`config.mk`:
```
export PLATFORM = ihp-sg13g2
export DESIGN_NAME = alu_op_sequencer
export DESIGN_NICKNAME = d
export VERILOG_FILES = /design/src/rtl/alu_op_sequencer.sv
export SDC_FILE = /design/constraint.sdc
export NUM_CORES = 1
export LEC_CHECK = 0
export BUFFER_PORTS_ARGS = -buffer_cell sg13g2_buf_2
export CAP_MARGIN = 20
export CORE_MARGIN = 24
export CORE_UTILIZATION = 45
export CTS_CLUSTER_SIZE = 5
export DETAILED_ROUTE_END_ITERATION = 16
export GPL_TIMING_DRIVEN = 0
export PLACE_DENSITY = 0.71
export SETUP_SLACK_MARGIN = 0.3
export SYNTH_ARGS = -nofsm -noshare
export SYNTH_HDL_FRONTEND = slang
export SYNTH_SLANG_ARGS = --single-unit
```
`constraint.sdc`:
```
create_clock -name clk -period 2.3 [get_ports clk]
set_input_delay 0.115 -clock clk [delete_from_list [all_inputs] [get_ports clk]]
set_output_delay 0.115 -clock clk [all_outputs]
set_load 0.02 [all_outputs]
```
`src/rtl/alu_op_sequencer.sv`:
```
// Sequential initiator for a combinational ALU/adder/mux datapath: latch a command, hold it for a
// settle time, capture the result and return it with a sequence tag. Optional OP_STATS_EN adds op/carry counters.
module alu_op_sequencer #(
   parameter int WIDTH         = 3,
   parameter int OPC_W         = 3,
   parameter int SETTLE_CYCLES = 1,
   parameter int SEQ_W         = 4
) (
   input  logic             clk,
   input  logic             rst_n,
   input  logic             cmd_valid,
   output logic             cmd_ready,
   input  logic [WIDTH-1:0] cmd_a,
   input  logic [WIDTH-1:0] cmd_b,
   input  logic [WIDTH-1:0] cmd_c,
   input  logic [WIDTH-1:0] cmd_d,
   input  logic [WIDTH-1:0] cmd_e,
   input  logic [OPC_W-1:0] cmd_opcode,
   input  logic             cmd_sel_1,
   input  logic [1:0]       cmd_sel_2,
   output logic [WIDTH-1:0] dp_a,
   output logic [WIDTH-1:0] dp_b,
   output logic [WIDTH-1:0] dp_c,
   output logic [WIDTH-1:0] dp_d,
   output logic [WIDTH-1:0] dp_e,
   output logic [OPC_W-1:0] dp_opcode,
   output logic             dp_sel_1,
   output logic [1:0]       dp_sel_2,
   input  logic [WIDTH-1:0] dp_out,
   input  logic             dp_carry_out,
   output logic             rsp_valid,
   input  logic             rsp_ready,
   output logic [WIDTH-1:0] rsp_data,
   output logic             rsp_carry,
   output logic [SEQ_W-1:0] rsp_seq
`ifdef OP_STATS_EN
   ,
   output logic [15:0]      op_count,
   output logic [15:0]      carry_count
`endif
);

   // A settle time of 0 would capture before the datapath saw the operands, so it is promoted to 1.
   localparam int         SETTLE_EFF  = (SETTLE_CYCLES < 1) ? 1 : SETTLE_CYCLES;
   localparam logic [3:0] SETTLE_LOAD = 4'(SETTLE_EFF);

   typedef enum logic [1:0] {
      IDLE,
      SETTLE,
      RESP
   } state_t;

   state_t     state;
   state_t     state_next;
   logic [3:0] settle_cnt;
   logic       accept;
   logic       capture;
   logic       handshake;

   always_ff @(posedge clk or negedge rst_n) begin
      if (!rst_n) begin
         state <= IDLE;
      end else begin
         state <= state_next;
      end
   end

   always_comb begin
      state_next = state;
      accept     = 1'b0;
      capture    = 1'b0;
      handshake  = 1'b0;
      case (state)
         IDLE: begin
            if (cmd_valid) begin
               accept     = 1'b1;
               state_next = SETTLE;
            end
         end
         SETTLE: begin
            if (settle_cnt <= 4'd1) begin
               capture    = 1'b1;
               state_next = RESP;
            end
         end
         RESP: begin
            if (rsp_ready) begin
               handshake  = 1'b1;
               state_next = IDLE;
            end
         end
         default: state_next = IDLE;
      endcase
   end

   // Handshake flags are flops so that no output depends combinationally on an input.
   always_ff @(posedge clk or negedge rst_n) begin
      if (!rst_n) begin
         cmd_ready  <= 1'b1;
         rsp_valid  <= 1'b0;
         settle_cnt <= 4'd0;
      end else begin
         if (accept) begin
            cmd_ready  <= 1'b0;
            settle_cnt <= SETTLE_LOAD;
         end else if (state == SETTLE && settle_cnt != 4'd0) begin
            settle_cnt <= settle_cnt - 4'd1;
         end
         if (capture) begin
            rsp_valid <= 1'b1;
         end
         if (handshake) begin
            rsp_valid <= 1'b0;
            cmd_ready <= 1'b1;
         end
      end
   end

   // Datapath drive registers keep the last command after completion; only reset clears them.
   always_ff @(posedge clk or negedge rst_n) begin
      if (!rst_n) begin
         dp_a      <= '0;
         dp_b      <= '0;
         dp_c      <= '0;
         dp_d      <= '0;
         dp_e      <= '0;
         dp_opcode <= '0;
         dp_sel_1  <= 1'b0;
         dp_sel_2  <= 2'd0;
      end else if (accept) begin
         dp_a      <= cmd_a;
         dp_b      <= cmd_b;
         dp_c      <= cmd_c;
         dp_d      <= cmd_d;
         dp_e      <= cmd_e;
         dp_opcode <= cmd_opcode;
         dp_sel_1  <= cmd_sel_1;
         dp_sel_2  <= cmd_sel_2;
      end
   end

   always_ff @(posedge clk or negedge rst_n) begin
      if (!rst_n) begin
         rsp_data  <= '0;
         rsp_carry <= 1'b0;
         rsp_seq   <= '0;
      end else begin
         if (capture) begin
            rsp_data  <= dp_out;
            rsp_carry <= dp_carry_out;
         end
         if (handshake) begin
            rsp_seq <= rsp_seq + 1'b1;
         end
      end
   end

`ifdef OP_STATS_EN
   // Saturating statistics, updated on the response handshake.
   always_ff @(posedge clk or negedge rst_n) begin
      if (!rst_n) begin
         op_count    <= 16'd0;
         carry_count <= 16'd0;
      end else if (handshake) begin
         if (op_count != 16'hFFFF) begin
            op_count <= op_count + 16'd1;
         end
         if (rsp_carry && carry_count != 16'hFFFF) begin
            carry_count <= carry_count + 16'd1;
         end
      end
   end
`endif

endmodule

```
# Word-level counts from Yosys, hierarchy flattened
# Index checks and enable logic that the tools add are counted.
# totals
regBits	37
wordCells	46
# op_classes
add_sub_neg	2
order_cmp	1
eq_ne	5
n_mux	16
reduce_logical	7
# op_table
cell	n
two-way mux 1 bit	10
two-way mux 4 bit	2
two-way mux 2 bit	3
!= test 2 bit (second input constant)	3
case mux 2 bit (3 select lines)	1
nonzero test 2 bit	3
adder 4 x 1 -> 4 bit (second input constant)	1
<= comparator 4 x 1 -> 1 bit (second input constant)	1
nonzero test 4 bit	1
subtractor 4 x 1 -> 4 bit (second input constant)	1
AND reduction 3 bit	1
equality test 2 x 1 -> 1 bit (second input constant)	1
equality test 2 bit (second input constant)	1
logical NOT 2 bit	1
logical AND 1 bit	1

# Longest topological paths before layout
# Gate-level depths: netlist of the first run.
# logic_depth
word_depth	5
mapped_depth	5
depth_no_buf	3

# Worst setup path after synthesis of the first run
# No wires, ideal clock.
# synth_path
kind	register to register
from	reg state[1]
to	reg dp_a[0]
setup_time_ns	0.122
t_arrival_ns	0.644
setup_slack_ns	1.534
stages_incl_launch_ff	5
path_cell_list	dfrbpq_1 -> nor3_2 -> buf_8 -> buf_8 -> mux2_1
# synth_via
elab_chain_cells	2
# synth_lines
element	line	source
start, declared	53	state_t state;
start signal, assigned	64	state <= state_next;
logical NOT 2 bit	73	case (state)
two-way mux 1 bit	73	
end signal, assigned	131	dp_a <= cmd_a;
end, declared	21	output logic [WIDTH-1:0] dp_a,
# Every way passes these cells.
# A chain may end at the register's enable or synchronous reset.

# Worst setup path after layout of the first run
# layout_path
from	reg state[1]
to	reg dp_e[2]
# layout_via
elab_chain_cells	2
# layout_lines
element	line	source
logical NOT 2 bit	73	
two-way mux 1 bit	73	
end signal, assigned	135	dp_e <= cmd_e;
end, declared	25	output logic [WIDTH-1:0] dp_e,
# Every way passes these cells.

==> impl_results.md, run 1 <==
* Leakage at 172 nW
* Share of layout cells above drive strength 1 at 42.2%
* Peak VDD IR at 0.00456 V
* Final Non-Filler Cells at 185
* Setup TNS at 0 ns
* #FFs+latches synth at 37
* TritonCTS clock tree: built
* Initial antenna violation count at 0
* Worst setup endpoint: dp_e[2]$_DFFE_PN0P_
* Outcome: completed
* Grt total ovfl at 0
* Synthesis warning total at 1
* Post-Route Skew at 0.00345 ns
* Synthesized net count at 134
* Final hold violation count at 0
* PwrDens at 690 nW/um2
* Actual slew at the worst max-slew pin at 0.245 ns
* Max clock buf depth at 2
* Buffers on Ports at 59
* Post-synth cell types at 25
* Synth Cell Area at 2750 um2
* Fin crit share at 58.6%
* Mean Syn Cell Area at 26.2 um2
* Overall routing resource usage at 4.80%
* Max Slew Vio Count at 0
* Worst Hold Class: input port to register
* Initial drt markers at 64
* Drt total wl at 5.43 mm
* Rows at 20
* Die area at 15900 um2
* Placed cell count at 173
* Post-route setup slack at 0.953 ns
* Pins over their fanout limit at 0
* Req. time, crit path at 2.41 ns
* Worst slew margin at 90.2%
* R2r setup slk at 0.95 ns
* Largest net degree at the start of global routing at 9
* Crit path from: state[1]$_DFFE_PN0P_
* Diodes inserted at 0
* Post-route minimum period at 1.35 ns
* Max Cap Violations at 0
* R2r endpoint: dp_e[2]$_DFFE_PN0P_
* Worst Setup Start Kind: register
* Post-Synthesis Cells at 105
* Setup WS pre-CTS at 0.948 ns
* Sequential area share after synthesis at 65.9%
* Worst-path clk slew at 0.04 ns
* Area Overhead vs Synth at 27.2%
* RSZ-0062 raised after global routing: false
* Tapcells at 0
* Initial Utilization at 46.8%
* Clock latency at the later pin of the worst-skew pair at 0.22 ns
* Final HPWL DP at 4.41 mm
* R2R depth at 6
* Final setup violating endpoints at 0
* Die width at 126 um
* Post-CTS Resized at 0
* Final antenna-violating net count at 0
* DR pass1 iterations at 4
* Sinks on Clock Net at 37
* First-pass GRT wire length at 7.98 mm
* FMAX at 742 MHz
* # hold bufs at CTS at 0
* FF/Latch Area at 1810 um2
* Nets at 213
* Vias per Instance at 5.53
* Area occupied by multi-input gates at 815 um2
* Chip height at 126 um
* WP data arrival at 1.45 ns
* I/O pin cnt at 60
* Post-CTS Setup Bufs at 0
* Via count at 1023
* CP Class: register to register
* DR DRC count at 0
* Reg2Reg Launch Point: state[1]$_DFFE_PN0P_
* Hold Startpoint: rsp_ready
* Wire length per cell at 29.4 um
* Core area at 5880 um2
* Vias in the first global route at 1164
* GPL Wtd Cong at 0.560
* H-tree Lvls at 3
* Inserted Clock Buffers at 9
* Maximum fanout along the worst path at 8
* Synth Flop Type: dfrbpq_1
* Filler cell count at 307
* Critical Path Sink Type: register
* Clock root cell: buf_4
layout by cell type, fill, tap and decap left out, types with 2 or more instances in the layout:
cell type	count
mux2_1	25
nor3_1	4
buf_4	10
inv_1	8
xor2_1	2
buf_1	9
nor2_1	3
nand2_1	3
a21oi_1	2
xnor2_1	2
dfrbpq_1	37
buf_2	60
nor3_2	2
o21ai_1	3
nand3b_1	2
buf_8	3
power breakdown:
part           total, mW  switching, mW  internal [mW]
clock              0.291          0.144          0.147
sequential          1.36          0.103           1.26
combinational      0.757          0.366          0.391
how the worst min path moves through the flow:
stage | endpoint | slack (ns) | cells after the start
after floorplan | state[1]$_DFFE_PN0P_ | 0.20 | 1
after global placement | rsp_seq[3]$_DFFE_PN0P_ | 0.27 | 1
after detailed placement | rsp_seq[3]$_DFFE_PN0P_ | 0.27 | 1
after CTS | state[1]$_DFFE_PN0P_ | 0.04 | 2
after global routing | state[1]$_DFFE_PN0P_ | 0.03 | 2
final | state[1]$_DFFE_PN0P_ | 0.05 | 2
cells in the mapped netlist, types with 2 or more instances:
master / n / area share [%]
dfrbpq_1: 37 / 66
mux2_1: 25 / 17
inv_1: 5 / 0.99
nor3_1: 4 / 1.3
buf_8: 3 / 2.6
nand2_1: 3 / 0.79
nor2_1: 3 / 0.79
o21ai_1: 3 / 0.99
a21oi_1: 2 / 0.66
nand3b_1: 2 / 0.92
nor3_2: 2 / 1.2
xnor2_1: 2 / 1.1
xor2_1: 2 / 1.1
layer usage:
| metal | routed length [um] | track usage (%) | vias up |
|---|---|---|---|
| Metal5 | 0 | 0 | - |
| Metal4 | 13 | 0 | 0 |
| Metal3 | 2560 | 8.23 | 4 |
| Metal2 | 2870 | 11.3 | 469 |
| Metal1 | - | - | 550 |
stage by stage:
stage / hold slack [ns] / power [mW] / cell area (um2) / util (%)
2_1_floorplan: 0.196 / 1.83 / 2750 / -
3_3_place_gp: 0.266 / 2.11 / 3280 / 55.9
3_5_place_dp: 0.271 / 2.15 / 3350 / 57.0
4_1_cts: 0.0443 / 2.45 / 3500 / 59.5
5_1_grt: 0.0323 / 2.53 / 3500 / 59.5
6_report: 0.0507 / 2.41 / 3500 / 59.5
kinds of logic after synthesis:
family	after synthesis	synth area share, %
DFF	37	65.9
muxes	25	16.5
and+or+nand+nor	23	8.91
buffers and inverters	10	4.42
AOI/OAI and AO/OA	6	2.11
xor gates and xnor gates	4	2.11
critical path, stage by stage (launching register included):
cell and delay, ns:
dfrbpq_1 0.22, nor3_2 0.12, buf_8 0.10, buf_1 0.22
buf_8 0.14, buf_1 0.22, mux2_1 0.21
state kept, by name, summed over array words and instances (netlist names), 2 cells and up:
signal / count
dp_a: 3
state: 2
dp_e: 3
rsp_data: 3
dp_d: 3
dp_sel_2: 2
dp_opcode: 3
settle_cnt: 4
dp_c: 3
dp_b: 3
rsp_seq: 4
cell type report:
type	count	share of cell area (%)
clock inverter	3	0.467
buffer	5	2.70
sequential	37	51.8
timing repair buffer	68	17.2
inverter	5	0.778
multi-input combinational	58	23.3
clock buffer	9	3.74
Power figures use the tool's default switching activity.
==> inputs of run 2 (changes only) <==
--- a/config.mk
+++ b/config.mk
@@ -8,11 +8,11 @@
 export BUFFER_PORTS_ARGS = -buffer_cell sg13g2_buf_2
 export CAP_MARGIN = 20
 export CORE_MARGIN = 24
-export CORE_UTILIZATION = 45
+export CORE_UTILIZATION = 44
 export CTS_CLUSTER_SIZE = 5
 export DETAILED_ROUTE_END_ITERATION = 16
 export GPL_TIMING_DRIVEN = 0
-export PLACE_DENSITY = 0.71
+export PLACE_DENSITY = 0.73
 export SETUP_SLACK_MARGIN = 0.3
 export SYNTH_ARGS = -nofsm -noshare
 export SYNTH_HDL_FRONTEND = slang
==> constraint.sdc (replaced) <==
create_clock -name clk -period 1.1 [get_ports clk]
set_input_delay 0.055 -clock clk [delete_from_list [all_inputs] [get_ports clk]]
set_output_delay 0.055 -clock clk [all_outputs]
set_load 0.02 [all_outputs]
==> run 2 against run 1 <==
Effect of this change:
- routed wire length up 9.5%
- non-clock buffer count up 17
- utilization up 6.1 points
- via count up 5.4%
- sequential cell count unchanged
- critical path depth unchanged
- combinational power rose to 2.6 times the previous value
- sequential share of layout area down 5.1 points
- cell count up 9.2%
==> impl_results.md, run 2 (synthesized netlist as in run 1, its figures left out) <==
* Outcome: completed
* Final setup violating endpoints at 0
* GPL Wtd Cong at 0.547
* Actual slew at the worst max-slew pin at 0.232 ns
* Final core occ at 65.5%
* Clock power frac at 11.1%
* Diodes inserted at 0
* Worst slew margin at 90.7%
* Top flop regs: rsp_seq: 4 flops, settle_cnt: 4 flops
* FMAX at 1130 MHz
* Sinks on Clock Net at 37
* Max Slew Vio Count at 0
* Die width at 127 um
* Sw Ratio at 25.1%
* Share of layout cells above drive strength 1 at 47.0%
* Switching power at 1.36 mW
* Via count at 1078
* Seq pwr share at 52.9%
* Drt total wl at 5.95 mm
* Leakage at 164 nW
* Worst Hold Class: input port to register
* H-tree Lvls at 3
* Post-route minimum period at 0.883 ns
* TritonCTS clock tree: built
* Nets at 230
* Tapcells at 0
* Final hold violation count at 0
* Critical Path Sink Type: register
* Core area at 5950 um2
* WP data arrival at 0.99 ns
* Pins over their fanout limit at 0
* Most frequent cells in the layout: 62 x buf_2, 32 x dfrbpq_1, 25 x mux2_1, 17 x buf_1, 10 x buf_4
* Placed cell count at 173
* RSZ-0062 raised after global routing: true
* Maximum fanout along the worst path at 8
* CP Class: register to register
* Initial antenna violation count at 0
* Vias in the first global route at 1264
* I/O pin cnt at 60
* Largest net degree at the start of global routing at 9
* Internal power at 4.05 mW
* Area Overhead vs Synth at 41.9%
* Initial drt markers at 48
* Overall routing resource usage at 5.26%
* Req. time, crit path at 1.21 ns
* Clock latency at the later pin of the worst-skew pair at 0.22 ns
* Grt total ovfl at 0
* Vias per Instance at 5.34
* Post-Route Skew at 0.00206 ns
* Fin crit share at 80.3%
* Wire length per cell at 29.5 um
* Most common cell after layout, fill and taps aside: buf_2
* Die area at 16100 um2
* Worst-path clk slew at 0.04 ns
* Placed Area at 3350 um2
* Chip height at 127 um
* Rows at 20
* Max Cap Violations at 0
* Final HPWL DP at 4.48 mm
* Filler cell count at 268
* Design area at 3900 um2
* Final Non-Filler Cells at 202
* DR pass1 iterations at 4
* Worst Setup Start Kind: register
* PwrDens at 1390 nW/um2
* Comb pwr share at 36.0%
* Peak VDD IR at 0.00624 V
* Inserted Clock Buffers at 9
* Max clock buf depth at 2
* Buffers on Ports at 59
* Clock root cell: buf_4
* First-pass GRT wire length at 8.75 mm
* Final antenna-violating net count at 0
* Initial Utilization at 46.2%
* DR DRC count at 0
==> run 2: cell count changes in the layout (fill, tap and decap cells not counted), moves of 2 or more <==
cell and delta:
buf_16 +6, dfrbpq_1 -5, dfrbpq_2 +5, buf_1 +8, nor3_2 +3, buf_2 +2, dlygate4sd3_1 +2, nor3_1 -3
==> run 2: cell type report <==
class | count | area (um2) | area share (%)
Clock buffer | 9 | 131 | 3.35
Buffer | 5 | 138 | 3.53
Inverter | 5 | 27.2 | 0.698
Timing Repair Buffer | 85 | 914 | 23.4
Sequential cell | 37 | 1820 | 46.7
Multi-Input combinational cell | 58 | 853 | 21.9
Clock inverter | 3 | 16.3 | 0.419
==> run 2: worst paths after layout <==
| check | slack, ns | end | startpoint | cells after the start |
|---|---|---|---|---|
| max reg2reg | 0.22 | dp_opcode[0]$_DFFE_PN0P_ | state[1]$_DFFE_PN0P_ | 6 |
| max | 0.22 | dp_opcode[0]$_DFFE_PN0P_ | state[1]$_DFFE_PN0P_ | 6 |
| max in group asynchronous | 0.46 | dp_e[0]$_DFFE_PN0P_ | rst_n | 4 |
| min in group asynchronous | 0.14 | settle_cnt[2]$_DFFE_PN0P_ | rst_n | 2 |
| min | 0.02 | dp_d[0]$_DFFE_PN0P_ | cmd_d[0] | 2 |
| min reg2reg | 0.28 | rsp_seq[3]$_DFFE_PN0P_ | rsp_seq[3]$_DFFE_PN0P_ | 1 |
==> run 2: layer usage <==
layer,part of all wire (%),GRT usage (%),routed length (um),vias up
Metal1,-,-,-,585
Metal2,55,13.1,3250,489
Metal3,45,8.50,2670,4
Metal4,0.57,0,34,0
Metal5,0,0,0,-
==> run 2: stage by stage <==
| stage | setup slack [ns] | TNS [ns] | hold slack [ns] | power [mW] |
|---|---|---|---|---|
| floorplan | 0.334 | 0 | 0.136 | 3.82 |
| global placement | 0.284 | 0 | 0.213 | 4.42 |
| detailed placement | -0.246 | -3.25 | 0.214 | 4.49 |
| CTS | 0.206 | 0 | 0.0126 | 5.40 |
| global route | 0.169 | 0 | 0.00191 | 5.69 |
| finish | 0.217 | 0 | 0.0201 | 5.41 |
==> run 2: power groups by stage <==
stage	Clock, mW	Sequential, mW	Combinational [mW]
after floorplan	0	3.15	0.670
after global placement	0	2.86	1.56
after detailed placement	0	2.89	1.61
after CTS	0.619	2.86	1.92
after global routing	0.681	2.91	2.10
final	0.601	2.86	1.95
==> run 2: repair_timing <==
action                                  CTS  global route
hold buffers                              1             1
pin swaps                                 5             4
gates resized for setup                  24             5
endpoints found under the setup margin   32            37
hold endpoints to repair                  1             1
setup buffers                            14             1
==> run 2: worst max-delay path, cell delays in order (launching register included) <==
cell	delay [ns]
dfrbpq_2	0.19
nor3_2	0.11
buf_8	0.10
buf_16	0.07
buf_16	0.07
buf_16	0.07
mux2_1	0.15
==> inputs of run 3 (changes only) <==
--- a/config.mk
+++ b/config.mk
@@ -5,14 +5,15 @@
 export SDC_FILE = /design/constraint.sdc
 export NUM_CORES = 1
 export LEC_CHECK = 0
+export ABC_AREA = 1
 export BUFFER_PORTS_ARGS = -buffer_cell sg13g2_buf_2
 export CAP_MARGIN = 20
 export CORE_MARGIN = 24
-export CORE_UTILIZATION = 44
+export CORE_UTILIZATION = 45
 export CTS_CLUSTER_SIZE = 5
 export DETAILED_ROUTE_END_ITERATION = 16
 export GPL_TIMING_DRIVEN = 0
-export PLACE_DENSITY = 0.73
+export PLACE_DENSITY = 0.71
 export SETUP_SLACK_MARGIN = 0.3
 export SYNTH_ARGS = -nofsm -noshare
 export SYNTH_HDL_FRONTEND = slang
==> constraint.sdc (replaced) <==
create_clock -name clk -period 0.9 [get_ports clk]
set_input_delay 0.045 -clock clk [delete_from_list [all_inputs] [get_ports clk]]
set_output_delay 0.045 -clock clk [all_outputs]
set_load 0.02 [all_outputs]
==> run 3 against run 2 <==
Effect of this change:
- via count grew 14%
- fmax grew 5.3%
- critical path type unchanged
- clock skew grew 0.0034 ns
- critical endpoint is now dp_d[2]$_DFFE_PN0P_
- die area shrank 0.86%
- global-route usage grew 0.20 points
- total power grew 44%
==> impl_results.md, run 3 <==
* Final antenna-violating net count at 0
* Metal4 routed WL at 41 um
* Count leader, synth: dfrbpq_1
* Worst Hold Class: input port to register
* Post-route minimum period at 0.838 ns
* Mean Syn Cell Area at 22.4 um2
* Sw Ratio at 26.0%
* Synthesized net count at 153
* Grt total ovfl at 0
* I/O pin cnt at 60
* Wire length per cell at 26.6 um
* FMAX at 1190 MHz
* Rows at 20
* Max Slew Vio Count at 0
* Worst Setup Start Kind: register
* Pins over their fanout limit at 0
* Core area at 5910 um2
* Share of layout cells above drive strength 1 at 55.8%
* WP data arrival at 0.94 ns
* Diodes inserted at 0
* Post-Route Skew at 0.00550 ns
* Top flop regs: rsp_seq: 4 flops, settle_cnt: 4 flops
* Most frequent cells after synthesis: 37 x dfrbpq_1, 21 x nand2_1, 19 x mux2_1
* Post-Synthesis Cells at 124
* Synthesis warning total at 1
* Seq pwr share at 49.1%
* RSZ-0062 raised after global routing: true
* Initial drt markers at 51
* Clock root cell: buf_4
* Sequential area share after synthesis at 65.4%
* Chip height at 126 um
* Maximum fanout along the worst path at 8
* Actual slew at the worst max-slew pin at 0.153 ns
* Top post-synthesis cells by area: dfrbpq_1 65%, mux2_1 12%, nand2_1 5.5%, inv_1 2.6%, xnor2_1 2.1%
* Worst slew margin at 93.9%
* Initial antenna violation count at 0
* Sinks on Clock Net at 37
* Setup WS pre-CTS at -0.291 ns
* Drt total wl at 6.40 mm
* Via count at 1233
* PwrDens at 1750 nW/um2
* Fin crit share at 93.2%
* Most common cell after layout, fill and taps aside: buf_2
* Inserted Clock Buffers at 9
* Vias per Instance at 5.14
* Overall routing resource usage at 5.47%
* Internal power at 5.78 mW
* Switching power at 2.03 mW
* Max Cap Violations at 0
* R2R depth at 5
* Comb pwr share at 40.6%
* Clock latency at the later pin of the worst-skew pair at 0.22 ns
* Yosys top cell area share at 65.4%
* Final Non-Filler Cells at 240
* H-tree Lvls at 3
* Max clock buf depth at 2
* Req. time, crit path at 1.00 ns
* PnR Total Power at 7.81 mW
* Critical Path Sink Type: register
* Wl on Metal2 at 3.72 mm
* Outcome: completed
* Worst Hold Depth at 2
* Most frequent cells in the layout: 49 x buf_2, 27 x buf_8, 24 x dfrbpq_2, 19 x mux2_1, 19 x buf_1
* Post-route setup slack at 0.0615 ns
* Area Overhead vs Synth at 60.7%
* Clock power frac at 10.3%
* DR pass1 iterations at 4
* Tapcells at 0
* Leakage at 140 nW
* Initial Utilization at 46.9%
* DR WL Metal3 at 2.63 mm
* Final hold violation count at 0
* Final setup violating endpoints at 0
* Placed cell count at 192
* First-pass GRT wire length at 9.17 mm
* Peak VDD IR at 0.0178 V
* Synth Flop Type: dfrbpq_1
* CP Class: register to register
* Die width at 126 um
* Synth Cell Area at 2770 um2
* DR DRC count at 0
* Area leader, netlist: dfrbpq_1
* Worst-path clk slew at 0.04 ns
* Vias in the first global route at 1322
* Buffers on Ports at 59
* TritonCTS clock tree: built
* Nets at 264
* Post-synth cell types at 17
* Final HPWL DP at 4.53 mm
* Largest net degree at the start of global routing at 9
* Filler cell count at 237
* GPL Wtd Cong at 0.546
* Die area at 16000 um2
* #FFs+latches synth at 37
## run 3: logic make-up (layout without fill, tap and decap cells)
family | Yosys count | count (layout) | synth area share (%)
and+or+nand+nor | 37 | 37 | 10.8
buffers and inverters | 16 | 132 | 4.52
xor gates and xnor gates | 6 | 6 | 3.14
DFF | 37 | 37 | 65.4
AOI/OAI and AO/OA | 7 | 7 | 2.29
muxes | 21 | 21 | 13.9
## run 3: area by class of cell
type / instances / area (um2) / area share (%)
flip-flops and latches: 37 / 1860 / 41.7
repair buffers: 100 / 1390 / 31.1
multi-input cells: 71 / 894 / 20.1
clock buffers: 13 / 160 / 3.58
inverters: 13 / 85.3 / 1.91
plain buffers: 3 / 56.2 / 1.26
clock inverters: 3 / 16.3 / 0.367
## run 3: per-layer routing
layer | vias to the layer above | track usage [%] | share of wire, %
Metal1 | 660 | - | -
Metal2 | 563 | 14.1 | 58
Metal3 | 10 | 8.45 | 41
Metal4 | 0 | 0 | 0.64
Metal5 | - | 0 | 0
## run 3: timing repair
action,in CTS,in global routing
endpoints found under the setup margin,62,61
pin swaps,3,3
setup buffers,21,2
cloned,0,0
gates resized for setup,38,52
hold buffers,5,4
endpoints found under the hold margin,5,4
## run 3: power by group through the flow
stage,logic [mW],registers (mW),clock network (mW)
3_3_place_gp,2.00,3.61,0
3_5_place_dp,2.06,3.65,0
5_1_grt,3.41,3.90,0.885
2_1_floorplan,0.895,3.96,0
4_1_cts,2.47,3.66,0.815
6_report,3.17,3.84,0.801
## run 3: per-stage QoR
step	util [%]	area, um2	setup TNS [ns]	hold slack, ns
after floorplan	-	2780	0	0.126
after global placement	56.1	3320	-0.408	0.196
after detailed placement	57.2	3380	-5.04	0.198
after CTS	67.4	3990	0	0.00114
after global routing	75.3	4450	0	0.00123
final	75.3	4450	0	0.0122
## run 3: final timing paths
check / from / to / slack, ns
min: cmd_b[2] / dp_b[2]$_DFFE_PN0P_ / 0.01
min reg2reg: rsp_seq[1]$_DFFE_PN0P_ / rsp_seq[1]$_DFFE_PN0P_ / 0.29
min in group asynchronous: rst_n / state[0]$_DFFE_PN0P_ / 0.13
max: state[0]$_DFFE_PN0P_ / dp_d[2]$_DFFE_PN0P_ / 0.06
max in group asynchronous: rst_n / dp_d[2]$_DFFE_PN0P_ / 0.36
max reg2reg: state[0]$_DFFE_PN0P_ / dp_d[2]$_DFFE_PN0P_ / 0.06
## run 3: critical path, stage by stage, from the launching register on
cell,delay (ns)
dfrbpq_2,0.20
nor3_2,0.10
buf_2,0.11
buf_8,0.08
buf_16,0.07
mux2_1,0.15
